## src/rtl/cmp_sub_pkg.sv

```systemverilog
// Shared ALU definitions: default datapath width and condition-flag bit positions.
package cmp_sub_pkg;
  localparam int unsigned ALU_WIDTH = 32;

  localparam int unsigned FLAG_N = 3;
  localparam int unsigned FLAG_Z = 2;
  localparam int unsigned FLAG_C = 1;
  localparam int unsigned FLAG_V = 0;

  // Signed less-than from the subtraction flags.
  function automatic logic signed_lt(input logic n, input logic v);
    return n ^ v;
  endfunction
endpackage

```

## src/rtl/cmp_sub_addsub.sv

```systemverilog
// Combinational WIDTH-bit adder with carry-in and carry-out.
// Zero latency; no flow control.
module cmp_sub_addsub
  import cmp_sub_pkg::*;
#(
  parameter int WIDTH = ALU_WIDTH
) (
  input  logic [WIDTH-1:0] a,
  input  logic [WIDTH-1:0] b,
  input  logic             cin,
  output logic [WIDTH-1:0] sum,
  output logic             cout
);
  logic [WIDTH:0] full;

  assign full = {1'b0, a} + {1'b0, b} + {{WIDTH{1'b0}}, cin};
  assign sum  = full[WIDTH-1:0];
  assign cout = full[WIDTH];
endmodule

```

## src/rtl/cmp_sub.sv

```systemverilog
// Registered compare/subtract: Out = In1 - In2 with NZCV flags and signed/unsigned relations.
// One-cycle latency, one operation per cycle, no backpressure; results hold while Valid_in is low.
module cmp_sub
  import cmp_sub_pkg::*;
#(
  parameter int WIDTH = ALU_WIDTH
) (
  input  logic             clk,
  input  logic             rst,
  input  logic             Valid_in,
  input  logic [WIDTH-1:0] In1,
  input  logic [WIDTH-1:0] In2,
  output logic             Valid_out,
  output logic [WIDTH-1:0] Out,
  output logic             Carry,
  output logic             Overflow,
  output logic [3:0]       Flag,
  output logic             Lt_s,
  output logic             Lt_u,
  output logic             Eq
);
  logic [WIDTH-1:0] in2_n;
  logic [WIDTH-1:0] diff;
  logic             carry;
  logic             ovf;

  logic             vld_d,  vld_q;
  logic [WIDTH-1:0] out_d,  out_q;
  logic [3:0]       flag_d, flag_q;
  logic             lt_s_d, lt_s_q;
  logic             lt_u_d, lt_u_q;
  logic             eq_d,   eq_q;

  assign in2_n = ~In2;

  cmp_sub_addsub #(.WIDTH(WIDTH)) u_addsub (
    .a    (In1),
    .b    (in2_n),
    .cin  (1'b1),
    .sum  (diff),
    .cout (carry)
  );

  assign ovf = (In1[WIDTH-1] != In2[WIDTH-1]) && (diff[WIDTH-1] != In1[WIDTH-1]);

  // Relations are registered rather than derived from flag_q so every output reads 0 in reset.
  always_comb begin
    vld_d  = Valid_in;
    out_d  = out_q;
    flag_d = flag_q;
    lt_s_d = lt_s_q;
    lt_u_d = lt_u_q;
    eq_d   = eq_q;
    if (Valid_in) begin
      out_d          = diff;
      flag_d[FLAG_N] = diff[WIDTH-1];
      flag_d[FLAG_Z] = (diff == '0);
      flag_d[FLAG_C] = carry;
      flag_d[FLAG_V] = ovf;
      lt_s_d         = signed_lt(diff[WIDTH-1], ovf);
      lt_u_d         = ~carry;
      eq_d           = (diff == '0);
    end
  end

  always_ff @(posedge clk or posedge rst) begin
    if (rst) begin
      vld_q  <= 1'b0;
      out_q  <= '0;
      flag_q <= '0;
      lt_s_q <= 1'b0;
      lt_u_q <= 1'b0;
      eq_q   <= 1'b0;
    end else begin
      vld_q  <= vld_d;
      out_q  <= out_d;
      flag_q <= flag_d;
      lt_s_q <= lt_s_d;
      lt_u_q <= lt_u_d;
      eq_q   <= eq_d;
    end
  end

  assign Valid_out = vld_q;
  assign Out       = out_q;
  assign Flag      = flag_q;
  assign Carry     = flag_q[FLAG_C];
  assign Overflow  = flag_q[FLAG_V];
  assign Lt_s      = lt_s_q;
  assign Lt_u      = lt_u_q;
  assign Eq        = eq_q;
endmodule

```

## config.mk

```make
export PLATFORM = ihp-sg13g2
export DESIGN_NAME = cmp_sub
export DESIGN_NICKNAME = d
export VERILOG_FILES = /design/src/rtl/cmp_sub_pkg.sv /design/src/rtl/cmp_sub_addsub.sv /design/src/rtl/cmp_sub.sv
export SDC_FILE = /design/constraint.sdc
export NUM_CORES = 1
export LEC_CHECK = 0
export BUFFER_PORTS_ARGS = -buffer_cell sg13g2_buf_2
export CELL_PAD_IN_SITES_DETAIL_PLACEMENT = 1
export CELL_PAD_IN_SITES_GLOBAL_PLACEMENT = 1
export CORE_ASPECT_RATIO = 1.1
export CORE_UTILIZATION = 45
export DETAILED_ROUTE_END_ITERATION = 16
export PLACE_DENSITY_LB_ADDON = 0.1
export SLEW_MARGIN = 20
export SYNTH_ARGS = -nofsm -noshare
export SYNTH_HDL_FRONTEND = slang
export SYNTH_SLANG_ARGS = --single-unit
```

## constraint.sdc

```tcl
create_clock -name clk -period 3.9 [get_ports clk]
set_clock_uncertainty 0.2 [all_clocks]
set_input_delay 0.39 -clock clk [delete_from_list [all_inputs] [get_ports clk]]
set_output_delay 0.39 -clock clk [all_outputs]
set_load 0.02 [all_outputs]
```

=== After elaboration in Yosys (flattened, before gate mapping) ===
Cells that the tools add are included.

* Register bits after elaboration: 40
* Latch bits: 0
* RAM bits: 0
* Memory bits (read-only): 0
* Bits of input ports: 67
* Output and inout port bits: 42
* Word-level logic and storage cells: 15
* Memories kept: 0

* Add/subtract/negate cells: 2
* $mul: 0
* Div/mod/pow operators: 0
* Order comparisons: 0
* Equal/unequal tests: 2
* Shift operators: 0
* Mux-type cells: 0
* Bitwise gates (word level): 3
* Reduce and logical (&&, ||, !) cells: 2

{| class="wikitable"
|+ Operators with widths
! operator !! number
|-
| adder 32 x 32 -> 33 bit || 1
|-
| adder 33 x 1 -> 33 bit (second input constant) || 1
|-
| logical NOT 32 bit || 1
|-
| NOT 32 bit || 1
|-
| != test 1 bit || 2
|-
| logical AND 1 bit || 1
|-
| NOT 1 bit || 1
|-
| XOR 1 bit || 1
|}

=== Logic depth before layout (Yosys ltp) ===
Gate-level depths: netlist (run 1).

* Depth after elaboration: 6
* Depth in mapped cells: 13
* Gate-level depth less buffers: 11

=== By module ===
From an unflattened synthesis (run 1), not the netlist that was laid out.

* Cell total of the unflattened synthesis: 419
* Area, all modules: 5,960.1 sq um

{| class="wikitable"
|+ Modules (own cells, without submodules)
! module !! instances !! cells an instance !! area an instance (sq um) !! sequential area each (sq um)
|-
| cmp_sub || 1 || 138 || 3,010.1 || 1,861.6
|-
| cmp_sub_addsub || 1 || 281 || 2,950.0 || 0.0
|}

=== Worst setup path after synthesis (run 1) ===
Ideal clock, no wire load.

* Kind: input to register
* From: input In2[9]
* To: register flag_q[2], in the netlist Flag[2]
* Library setup time: 130 ps
* Arrival time: 2,010 ps
* Required time: 3,570 ps
* Path slack: 1,561 ps
* Stages: 13
* Buffers on the path: 2
* Cell sequence: buf_2 xor2_1 or4_1 nand2b_1 nor4_2 nor2_2 buf_8 nand4_1 nand4_1 or4_1 a22oi_1 nand4_1 o21ai_1

* Cells in the longest elaborated chain, start to end: 4

{| class="wikitable"
|+ Ends and longest elaborated chain
! what !! RTL line !! text
|-
| start: declaration || cmp_sub.sv:12 || <nowiki>input logic [WIDTH-1:0] In2,</nowiki>
|-
| NOT 32 bit || cmp_sub.sv:34 || <nowiki>assign in2_n = ~In2;</nowiki>
|-
| adder 32 x 32 -> 33 bit || cmp_sub_addsub.sv:16 || <nowiki>assign full = {1'b0, a} + {1'b0, b} + {{WIDTH{1'b0}}, cin};</nowiki>
|-
| adder 33 x 1 -> 33 bit || cmp_sub_addsub.sv:16 ||
|-
| logical NOT 32 bit || cmp_sub.sv:57 || <nowiki>flag_d[FLAG_Z] = (diff == '0);</nowiki>
|-
| end signal: assignment || cmp_sub.sv:77 || <nowiki>flag_q <= flag_d;</nowiki>
|-
| end: declaration || cmp_sub.sv:29 || <nowiki>logic [3:0] flag_d, flag_q;</nowiki>
|}

No other way between the ends.
A chain may end at the register's enable or synchronous reset.

=== Final worst setup path (run 1) ===
* From: input In2[12]
* To: register flag_q[2], in the netlist Flag[2]

Same word-level chain as after synthesis.

==> reports/qor.log, run 1 <==
[outcome] run status complete, no violations
[place] global placer's final weighted congestion 0.529
[floorplanning] Taps Inserted 0
[cts] Sinks on Clock Net 38
[route] remaining number of nets flagged by the antenna check after routing 0
[setup_path] reg-to-reg startpoint Flag[2]
[cts] Hold Buf Count CTS 0
[logic_synthesis] biggest area contributors in the synthesized netlist sg13g2_dfrbpq_1 26%, sg13g2_mux2_1 5.8%, sg13g2_a21oi_1 5.5%
[global_routing] Overflow after GRT 0
[setup_path] kind of capture point of the worst setup path flip-flop
[timing] post-route clock period utilization 70.6%
[timing] setup violation total in the final timing report 0
[floorplanning] Die Y 168 um
[cells_and_area] fill cell total of the finished layout 1190
[power] PD cells 154 nW/um2
[logic_synthesis] Mapped Area 7200 um2
[min_path] hold wc startpoint Out[19]
[cts] number of H-tree levels 3
[min_path] Min-Delay Endpoint Out[19]
[logic_synthesis] syn_nets 633
[cts] CTS tree built
[timing] setup repair after global routing missed its margin no
[cts] post-CTS setup repair buffer count 0
[global_routing] All-Layer GR Usage 9.43%
[route] via count 4289
[floorplanning] # rows 34
[cts] maximum clock insertion buffer count 2
[timing] Total Neg Setup Slack 0 ps
[timing] Max Transition Viols Final 0
[cells_and_area] nets 738
[logic_synthesis] most used flip-flop cell after synthesis sg13g2_dfrbpq_1
[place] number of port buffers 108
[timing] pins over their fanout limit 0
[timing] post-layout minimum cycle time 2750 ps
[timing] Final WS setup 1150 ps
[setup_path] Setup crit start kind primary input
[place] hpwl dp 15400 um
[logic_synthesis] top-area cell type share of the netlist area 25.9%
[route] Detailed Routing Iterations Pass 1 4
[flow_run] count of maximum capacitance violations 0
[route] routed via count divided by cell count 6.39
[timing] Slew HR 85.8%
[setup_path] Crit Path Category primary input to flip-flop
[min_path] Hold Path Class flip-flop to flip-flop
[setup_path] required time of the worst setup path 3810 ps
[logic_synthesis] number of distinct library cell variants in the gate-level netlist after synthesis 35
[cts] CTS root buf sg13g2_buf_4
[route] mean routed wirelength per cell 27.4 um
[logic_synthesis] sequential share of the synthesized area 25.9%
[timing] final-report hold violation count 0
[floorplanning] placeable core region 15400 um2
[logic_synthesis] flops & latches, synth 38
[cells_and_area] total inserted antenna cells 0
[timing] peak clock frequency supported by timing 363 MHz
[route] 1st-iter DRT viols 232
[floorplanning] starting density of the core 46.7%
[cells_and_area] fraction of final layout cells sized beyond drive strength 1 18.9%
[global_routing] vias in the first global route 4412
[setup_path] peak fanout along the critical path 7
[route] total detailed-routing wirelength 18400 um
[place] worst slack at placement 950 ps
[global_routing] maximum number of pins on one net before global-route repair 9
[setup_path] worst r2r path cells 2
[logic_synthesis] biggest area consumer among synthesized cells sg13g2_dfrbpq_1
[power] peak supply drop 1.92 mV
[setup_path] R2R setup slack 3240 ps
[setup_path] Critical Path AT 2660 ps
[cts] post-CTS clock slew at the launch and capture registers of the worst setup and hold paths 50 ps
[cts] post-CTS sizing 0
[route] drt drc 0
[logic_synthesis] Synth Area per Inst 12.7 um2
[cells_and_area] area overhead of the layout relative to synthesis 13.4%
[timing] worst slew pin tran 357 ps
[logic_synthesis] synthesized netlist cell count 566
[cts] Worst-Skew Late Latency 230 ps
[setup_path] end of the worst register-to-register path Flag[2]
[floorplanning] die extent in x 156 um
[global_routing] wire length of the first global-routing pass 28700 um
[global_routing] number of antenna violations at the first check in global routing 0
[logic_synthesis] number of warnings printed during yosys synthesis 1
[cts] total clock buffers created by CTS 9
[power] Static Leakage 417 nW
[floorplanning] IO Count 109
[floorplanning] floorplan die area 26100 um2
[logic_synthesis] top cell types by occurrence after synthesis 44 x sg13g2_a21oi_1, 44 x sg13g2_nor2_1, 43 x sg13g2_o21ai_1
[min_path] instance count along the most critical hold path 2
## placed cells by master, fill, tap and decap left out
| cell type | n |
|---|---|
| sg13g2_or4_1 | 2 |
| sg13g2_nor4_2 | 2 |
| sg13g2_or2_1 | 11 |
| sg13g2_nor3_1 | 11 |
| sg13g2_nand4_1 | 15 |
| sg13g2_nand2_2 | 1 |
| sg13g2_nor3_2 | 1 |
| sg13g2_mux2_1 | 23 |
| sg13g2_inv_1 | 36 |
| sg13g2_and3_1 | 3 |
| sg13g2_nor4_1 | 13 |
| sg13g2_or3_1 | 3 |
| sg13g2_xnor2_1 | 26 |
| sg13g2_nor2_1 | 44 |
| sg13g2_a21oi_2 | 2 |
| sg13g2_a21o_1 | 10 |
| sg13g2_a221oi_1 | 20 |
| sg13g2_buf_2 | 108 |
| sg13g2_dfrbpq_1 | 38 |
| sg13g2_nor2b_2 | 2 |
| sg13g2_nand3b_1 | 11 |
| sg13g2_nor2_2 | 2 |
| sg13g2_buf_1 | 18 |
| sg13g2_nand2_1 | 39 |
| sg13g2_o21ai_1 | 43 |
| sg13g2_nor2b_1 | 23 |
| sg13g2_nand3_1 | 19 |
| sg13g2_a22oi_1 | 10 |
| sg13g2_a21oi_1 | 44 |
| sg13g2_and4_1 | 4 |
| sg13g2_and2_1 | 21 |
| sg13g2_buf_4 | 9 |
| sg13g2_xor2_1 | 20 |
| sg13g2_nand2b_1 | 37 |
## flip-flops by register name, summed over array words and instances (netlist names)
signal	count
Out	32
Valid_out	1
Lt_u	1
Flag	3
Lt_s	1
## final cells by class
cell class / instances / area (um2) / share of cell area [%]
clock inverter: 2 / 10.9 / 0.133
clock buffer: 9 / 131 / 1.60
multi-input combinational: 462 / 4860 / 59.6
sequential: 38 / 1860 / 22.8
timing repair buffer: 126 / 1110 / 13.6
inverter: 34 / 185 / 2.27
## metal layers
layer,wire [um],vias to the layer above,track usage (%)
Metal1,-,2209,-
Metal2,10100,2006,24.9
Metal3,7860,72,14.0
Metal4,430,2,0
Metal5,5,-,0
## worst max-delay path by stage
stage | startpoint | cells past startpoint | endpoint | slack (ps)
3_5_place_dp | In2[12] | 13 | Flag[2] | 950
2_1_floorplan | In2[9] | 13 | Flag[2] | 1560
4_1_cts | In2[12] | 13 | Flag[2] | 1160
5_1_grt | In2[12] | 13 | Flag[2] | 950
3_3_place_gp | In2[12] | 13 | Flag[2] | 1010
6_report | In2[12] | 13 | Flag[2] | 1150
## per-stage QoR
| step | utilization [%] | instance area [um2] | hold WS [ps] | power (mW) | cells |
|---|---|---|---|---|---|
| 2_1_floorplan | - | 7200 | 128 | 0.920 | 566 |
| 3_5_place_dp | 52.0 | 8020 | 90.0 | 1.08 | 660 |
| 5_1_grt | 52.9 | 8160 | 124 | 1.33 | 671 |
| 3_3_place_gp | 52.0 | 8020 | 78.3 | 1.07 | 660 |
| 6_report | 52.9 | 8160 | 93.9 | 1.26 | 671 |
| 4_1_cts | 52.9 | 8160 | 102 | 1.26 | 671 |
## critical path: stages
cell	delay, ps
sg13g2_buf_2	90
sg13g2_xor2_1	150
sg13g2_nor4_2	210
sg13g2_nand4_1	280
sg13g2_nor4_2	300
sg13g2_nor2_2	140
sg13g2_buf_1	150
sg13g2_nand4_1	80
sg13g2_nand4_1	250
sg13g2_or4_1	260
sg13g2_a22oi_1	80
sg13g2_nand4_1	140
sg13g2_o21ai_1	120
## report_power, final
group / switching (mW) / internal, mW
combinational: 0.250 / 0.181
sequential: 0.0284 / 0.614
clock: 0.0963 / 0.0861
## logic make-up after synthesis
kind of cell,after synthesis,share of synthesized area (%)
muxes,23,5.80
AOI/OAI and AO/OA,129,18.7
xor gates and xnor gates,46,9.28
DFF,38,25.9
and+or+nand+nor,264,33.8
buffers and inverters,66,6.53
Power figures use the tool's default switching activity.
==> run 2, diff against run 1 <==
--- a/config.mk
+++ b/config.mk
@@ -9,7 +9,7 @@
 export CELL_PAD_IN_SITES_DETAIL_PLACEMENT = 1
 export CELL_PAD_IN_SITES_GLOBAL_PLACEMENT = 1
 export CORE_ASPECT_RATIO = 1.1
-export CORE_UTILIZATION = 45
+export CORE_UTILIZATION = 38
 export DETAILED_ROUTE_END_ITERATION = 16
 export PLACE_DENSITY_LB_ADDON = 0.1
 export SLEW_MARGIN = 20
==> constraint.sdc (replaced) <==
create_clock -name clk -period 2.35 [get_ports clk]
set_clock_uncertainty 0.2 [all_clocks]
set_input_delay 0.235 -clock clk [delete_from_list [all_inputs] [get_ports clk]]
set_output_delay 0.235 -clock clk [all_outputs]
set_load 0.02 [all_outputs]
==> run 2 against run 1 <==
  * Clock power increased by 150%
  * Hold slack got worse by 4.6 ps
  * Core utilization decreased by 0.058 points
  * First-iteration DRC count is 6.5% higher
  * Setup slack worse by 1100 ps
  * Flip-flop and latch count did not move
  * Critical path type unchanged
  * Critical endpoint unchanged
  * Largest power group unchanged
==> reports/qor.log, run 2 (synthesized netlist as in run 1, its figures left out) <==
[outcome] run status complete, no violations
[cells_and_area] leading cell type in the layout, fill and taps excluded sg13g2_buf_1
[cells_and_area] fin area 9650 um2 [+18%]
[setup_path] Crit Path Category primary input to flip-flop
[power] PD cells 245 nW/um2 [+59%]
[setup_path] Critical Path AT 2170 ps [-490 ps]
[cts] CTS tree built
[cts] CTS root buf sg13g2_buf_8
[route] total detailed-routing wirelength 20300 um [+11%]
[cts] total clock buffers created by CTS 9 [unchanged]
[global_routing] Overflow after GRT 0 [unchanged]
[cts] number of H-tree levels 3 [unchanged]
[cts] maximum clock insertion buffer count 2 [unchanged]
[route] drt drc 0 [unchanged]
[floorplanning] # rows 37 [+8.8%]
[cells_and_area] Sequential cell area 1860 um2 [unchanged]
[power] combinational fraction of design power 35.0% [+0.7 points]
[power] clock network fraction of design power 19.3% [+4.8 points]
[global_routing] wire length of the first global-routing pass 31900 um [+11%]
[global_routing] All-Layer GR Usage 9.17% [-0.25 points]
[timing] setup violation total in the final timing report 0 [unchanged]
[floorplanning] floorplan die area 29800 um2 [+14%]
[power] P_sw 678 uW [+81%]
[global_routing] maximum number of pins on one net before global-route repair 9 [unchanged]
[cts] Sinks on Clock Net 38 [unchanged]
[flow_run] count of maximum capacitance violations 0 [unchanged]
[setup_path] Setup crit start kind primary input
[cells_and_area] fraction of final layout cells sized beyond drive strength 1 20.3% [+1.4 points]
[power] Sequential Power Share 45.7% [-5.4 points]
[global_routing] vias in the first global route 4961 [+12%]
[timing] Max Transition Viols Final 0 [unchanged]
[cells_and_area] area overhead of the layout relative to synthesis 34.2%
[place] global placer's final weighted congestion 0.539 [+1.9%]
[timing] pins over their fanout limit 0 [unchanged]
[setup_path] peak fanout along the critical path 6 [-1]
[setup_path] Top cell by count, worst path sg13g2_buf_2
[timing] peak clock frequency supported by timing 429 MHz
[min_path] Hold Path Class primary input to flip-flop
[timing] post-layout minimum cycle time 2330 ps
[floorplanning] starting density of the core 39.4% [-7.3 points]
[cells_and_area] nets 893 [+21%]
[place] placed standard-cell area 9080 um2 [+13%]
[timing] Total Neg Setup Slack 0 ps [unchanged]
[power] peak supply drop 3.34 mV [+74%]
[setup_path] crit path max-delay cell type sg13g2_nor4_2
[timing] worst slew pin tran 295 ps [-61.3 ps]
[floorplanning] Taps Inserted 0 [unchanged]
[cts] Worst-Skew Late Latency 170 ps [-60 ps]
[place] number of port buffers 108 [unchanged]
[timing] post-route clock period utilization 99.1%
[floorplanning] Die Y 179 um [+7.0%]
[route] Detailed Routing Iterations Pass 1 4 [unchanged]
[setup_path] kind of capture point of the worst setup path flip-flop
[setup_path] required time of the worst setup path 2190 ps [-1620 ps]
[place] hpwl dp 17300 um [+13%]
[timing] Slew HR 88.2% [+2.4 points]
[cells_and_area] top library cells by usage in the layout, fill and taps aside 151 x sg13g2_buf_1, 124 x sg13g2_buf_2, 43 x sg13g2_nor2_1, 43 x sg13g2_o21ai_1, 41 x sg13g2_a21oi_1
[cts] Hold Buf Count CTS 0 [unchanged]
[power] Static Leakage 496 nW [+19%]
[route] via count 4779 [+11%]
[floorplanning] placeable core region 18300 um2 [+18%]
[power] switching portion of total power 28.7% [-1.1 points]
[cells_and_area] fill cell total of the finished layout 1428 [+20%]
[cells_and_area] multi-input logic area 4980 um2 [+2.4%]
[setup_path] ordered list of cells on the worst path buf_2 -> xor2_1 -> nor4_2 -> nand4_1 -> buf_4 -> nor4_2 -> buf_2 -> nor2_2 -> buf_2 -> a221oi_1 -> nor4_1 -> buf_2 -> nor4_2 -> nand4_1 -> o21ai_1
[cells_and_area] total inserted antenna cells 0 [unchanged]
[route] 1st-iter DRT viols 247 [+6.5%]
[route] routed via count divided by cell count 5.79 [-9.5%]
[floorplanning] IO Count 109 [unchanged]
[route] remaining number of nets flagged by the antenna check after routing 0 [unchanged]
[timing] final-report hold violation count 0 [unchanged]
[cells_and_area] fraction of the core area covered by cells at the end of the flow 52.9% [-0.058 points]
[setup_path] Max stage delay on crit path 190 ps [-110 ps]
[setup_path] buffers plus inverters on the worst setup path 5 [+3]
[cells_and_area] number of flip-flops under the largest register name 32 [unchanged]
[timing] setup repair after global routing missed its margin yes
[floorplanning] die extent in x 166 um [+6.8%]
[setup_path] gate family responsible for the most delay along the worst path simple AND/OR/NAND/NOR gates
[cts] post-CTS clock slew at the launch and capture registers of the worst setup and hold paths 30 ps [-20 ps]
[global_routing] number of antenna violations at the first check in global routing 0 [unchanged]
[route] mean routed wirelength per cell 24.6 um [-10%]
[power] internal power 1.68 mW [+91%]
-- run 2: changes by cell type in the layout (fill, tap and decap cells not counted), sizes merged --
cell | previous run | this run
buf | 135 | 290
-- run 2: power groups by stage --
stage	Clock [mW]	Sequential, mW	Combinational [mW]
floorplan	0	1.13	0.392
global route	0.486	1.09	0.912
detailed placement	0	1.09	0.795
finish	0.457	1.08	0.826
CTS	0.457	1.08	0.803
global placement	0	1.08	0.773
-- run 2: area by class of cell --
class | count | share of cell area, %
Clock buffer | 9 | 2.20
Clock inverter | 2 | 0.113
Inverter | 34 | 1.99
Multi-Input combinational cell | 462 | 51.6
Sequential cell | 38 | 19.3
Timing Repair Buffer | 281 | 24.8
-- run 2: path summary, 6_finish.rpt --
kind / endpoint / startpoint / slack, ps / depth (start not counted)
max: Flag[2] / In2[12] / 20 / 15
min: Flag[0] / Valid_in / 90 / 2
max reg2reg: Flag[2] / Flag[2] / 1660 / 2
min reg2reg: Out[14] / Out[14] / 100 / 2
max in group asynchronous: Out[25] / rst / 1230 / 4
min in group asynchronous: Out[0] / rst / 200 / 2
-- run 2: stage by stage --
step                      std cells  total power, mW  worst slack (ps)  hold slack (ps)
after floorplan                 566             1.53               166             67.2
after global placement          798             1.86              -218             85.3
after detailed placement        798             1.88              -336             88.6
after CTS                       813             2.34              6.17             92.5
after global routing            826             2.49              -161             98.0
final                           826             2.36              21.2             89.4
-- run 2: per-layer routing --
| metal | global-route usage, % | up-vias | wire length, um |
|---|---|---|---|
| Metal2 | 25.2 | 2157 | 11700 |
| Metal3 | 13.1 | 84 | 8180 |
| Metal5 | 0 | - | 4 |
| Metal4 | 0.0630 | 2 | 410 |
| Metal1 | - | 2536 | - |
-- run 2: repair_timing --
action / in CTS / in global routing
pin swaps: 7 / 34
setup buffers: 4 / 13
setup endpoints to repair: 1 / 5
cloned: 0 / 0
gates resized for setup: 2 / 30
==> run 3, diff against run 2 <==
--- a/config.mk
+++ b/config.mk
@@ -12,6 +12,7 @@
 export CORE_UTILIZATION = 38
 export DETAILED_ROUTE_END_ITERATION = 16
 export PLACE_DENSITY_LB_ADDON = 0.1
+export SETUP_SLACK_MARGIN = 0.3
 export SLEW_MARGIN = 20
 export SYNTH_ARGS = -nofsm -noshare
 export SYNTH_HDL_FRONTEND = slang
==> run 3 against run 2 <==
  * The run now ends with setup timing unresolved
  * Clock power fell by 1%
  * Register-to-register slack barely moved
  * Setup slack got worse by 92 ps
  * First-iteration DRC count fell by 40%
  * Sequential share of layout area fell by 0.68 points
  * Combinational power rose by 5.2%
  * Maximum frequency fell by 3.8%
  * Via count rose by 1.9%
  * Global-route usage barely moved
  * Sequential power barely moved
  * Largest cell class unchanged
==> reports/qor.log, run 3 (synthesized netlist as in run 1, its figures left out) <==
[route] 1st-iter DRT viols 147 [-40%]
[setup_path] buffers plus inverters on the worst setup path 8 [+3]
[cells_and_area] top library cells by usage in the layout, fill and taps aside 159 x sg13g2_buf_1, 122 x sg13g2_buf_2, 43 x sg13g2_o21ai_1, 40 x sg13g2_nor2_1, 39 x sg13g2_nand2_1
[setup_path] ordered list of cells on the worst path buf_2 -> xor2_1 -> nor4_2 -> nand4_1 -> buf_4 -> nor4_2 -> buf_2 -> buf_8 -> nor3_2 -> a21oi_2 -> buf_1 -> buf_2 -> a21oi_2 -> buf_1 -> nor4_2 -> nor4_2 -> xor2_1 -> buf_2 -> o21ai_1
[min_path] Min-Delay Endpoint Lt_s
[min_path] hold wc startpoint Lt_s
[power] internal power 1.71 mW [+1.5%]
[global_routing] vias in the first global route 5066 [+2.1%]
[setup_path] R2R setup slack 1670 ps [about the same]
[power] switching portion of total power 28.7% [+0.049 points]
[timing] setup repair after global routing missed its margin yes
[setup_path] Max stage delay on crit path 170 ps [-20 ps]
[power] P_sw 690 uW [+1.7%]
[cells_and_area] number of flip-flops under the largest register name 32 [unchanged]
[cts] total clock buffers created by CTS 9 [unchanged]
[timing] worst slew pin tran 338 ps [+42.5 ps]
[setup_path] crit path max-delay cell type sg13g2_nor4_2
[min_path] instance count along the most critical hold path 2 [unchanged]
[floorplanning] Die Y 179 um [unchanged]
[floorplanning] Taps Inserted 0 [unchanged]
[outcome] violations in the final reports setup timing
[timing] Slew HR 86.5% [-1.7 points]
[cells_and_area] area overhead of the layout relative to synthesis 39.1%
[cts] number of H-tree levels 3 [unchanged]
[place] worst slack at placement -300 ps [+35.8 ps]
[floorplanning] # rows 37 [unchanged]
[setup_path] Crit Path Category primary input to flip-flop
[timing] worst hold slack across all endpoints 91.9 ps [+2.55 ps]
[floorplanning] die extent in x 166 um [unchanged]
[global_routing] Overflow after GRT 0 [unchanged]
[power] Sequential Power Share 44.9% [-0.8 points]
[route] drt drc 0 [unchanged]
[global_routing] maximum number of pins on one net before global-route repair 9 [unchanged]
[power] PD cells 240 nW/um2 [-2.1%]
[cts] Sinks on Clock Net 38 [unchanged]
[power] combinational fraction of design power 36.2% [+1.2 points]
[power] peak supply drop 8.93 mV [+170%]
[cells_and_area] fraction of the core area covered by cells at the end of the flow 54.8% [+1.9 points]
[cts] post-CTS clock slew at the launch and capture registers of the worst setup and hold paths 30 ps [about the same]
[setup_path] worst r2r path cells 2 [unchanged]
[floorplanning] floorplan die area 29800 um2 [unchanged]
[timing] setup violation total in the final timing report 2 [+2]
[timing] post-route clock period utilization 103% [+3.9 points]
[route] Detailed Routing Iterations Pass 1 4 [unchanged]
[setup_path] reg-to-reg startpoint Flag[2]
[setup_path] gate family responsible for the most delay along the worst path simple AND/OR/NAND/NOR gates
[place] global placer's final weighted congestion 0.542 [+0.45%]
[cts] maximum clock insertion buffer count 2 [unchanged]
[route] routed via count divided by cell count 5.80 [+0.23%]
[timing] final-report hold violation count 0 [unchanged]
[floorplanning] starting density of the core 39.4% [unchanged]
[cts] Worst-Skew Late Latency 170 ps [about the same]
[cts] CTS root buf sg13g2_buf_8
[cells_and_area] fraction of final layout cells sized beyond drive strength 1 22.5% [+2.2 points]
[route] remaining number of nets flagged by the antenna check after routing 0 [unchanged]
[cells_and_area] nets 907 [+1.6%]
[power] Static Leakage 479 nW [-3.3%]
[setup_path] kind of capture point of the worst setup path flip-flop
[min_path] Hold Path Class flip-flop to flip-flop
[timing] peak clock frequency supported by timing 413 MHz [-3.8%]
[global_routing] All-Layer GR Usage 9.19% [+0.017 points]
[setup_path] Critical Path AT 2250 ps [+80 ps]
[power] power after layout 2.40 mW [+1.6%]
[outcome] run status finished, violations left
[place] hpwl dp 17100 um [-1.3%]
[flow_run] count of maximum capacitance violations 0 [unchanged]
[cts] Hold Buf Count CTS 0 [unchanged]
[setup_path] peak fanout along the critical path 3 [-3]
[cts] CTS tree built
[power] clock network fraction of design power 18.8% [-0.5 points]
[floorplanning] IO Count 109 [unchanged]
[timing] post-layout minimum cycle time 2420 ps [+92.0 ps]
[timing] Max Transition Viols Final 0 [unchanged]
[route] total detailed-routing wirelength 20700 um [+2.0%]
[cells_and_area] total inserted antenna cells 0 [unchanged]
[place] number of port buffers 108 [unchanged]
[setup_path] Setup crit start kind primary input
[cells_and_area] leading cell type in the layout, fill and taps excluded sg13g2_buf_1
[floorplanning] placeable core region 18300 um2 [unchanged]
[route] via count 4871 [+1.9%]
[timing] Final WS setup -70.8 ps [-92.0 ps]
[route] mean routed wirelength per cell 24.7 um [+0.35%]
[cells_and_area] fill cell total of the finished layout 1407 [-1.5%]
[setup_path] required time of the worst setup path 2180 ps [about the same]
[global_routing] number of antenna violations at the first check in global routing 0 [unchanged]
[setup_path] end of the worst register-to-register path Flag[2]
[global_routing] wire length of the first global-routing pass 32300 um [+1.3%]
[timing] pins over their fanout limit 0 [unchanged]
## run 3: layer usage
layer / global-route usage [%] / wire (um) / vias to the layer above
Metal5: 0 / 0 / -
Metal4: 0 / 336 / 0
Metal3: 13.6 / 8470 / 76
Metal2: 24.7 / 11900 / 2239
Metal1: - / - / 2556
## run 3: worst max-delay path by stage
stage | startpoint | end | slack (ps) | cells after the start
floorplan | In2[12] | Flag[2] | 250 | 13
global placement | In1[1] | Flag[2] | -210 | 13
detailed placement | In1[1] | Flag[2] | -300 | 14
CTS | In2[0] | Flag[2] | 30 | 15
global route | In2[0] | Flag[2] | -220 | 15
finish | In2[12] | Flag[2] | -70 | 19
## run 3: power by group through the flow
stage	Clock (mW)	Combinational [mW]	Sequential, mW
floorplan	0	0.396	1.13
global placement	0	0.773	1.08
detailed placement	0	0.793	1.08
CTS	0.458	0.828	1.08
global route	0.483	0.954	1.09
finish	0.452	0.869	1.08
## run 3: stage by stage
step | area, um2 | TNS, ps | cells
floorplan | 7240 | 0 | 566
global placement | 9040 | -273 | 791
detailed placement | 9040 | -703 | 791
CTS | 9630 | 0 | 819
global route | 10000 | -440 | 840
finish | 10000 | -93.4 | 840
## run 3: repair_timing
action                     CTS  global route
gates resized for setup     32            30
pin swaps                   28            47
setup endpoints to repair   10            17
setup buffers               17            21
hold endpoints to repair     0             0
## run 3: layout make-up
| cell class | instances | area (um2) | share of cell area, % |
|---|---|---|---|
| timing repair buffer | 295 | 2640 | 26.4 |
| inverter | 34 | 212 | 2.12 |
| clock inverter | 2 | 10.9 | 0.109 |
| clock buffer | 9 | 212 | 2.12 |
| sequential | 38 | 1860 | 18.6 |
| multi-input combinational | 462 | 5070 | 50.7 |
## run 3: worst register-to-register path, stage by stage (launching register included)
cell	delay (ps)
sg13g2_dfrbpq_1	200
sg13g2_nand2_1	70
sg13g2_o21ai_1	60
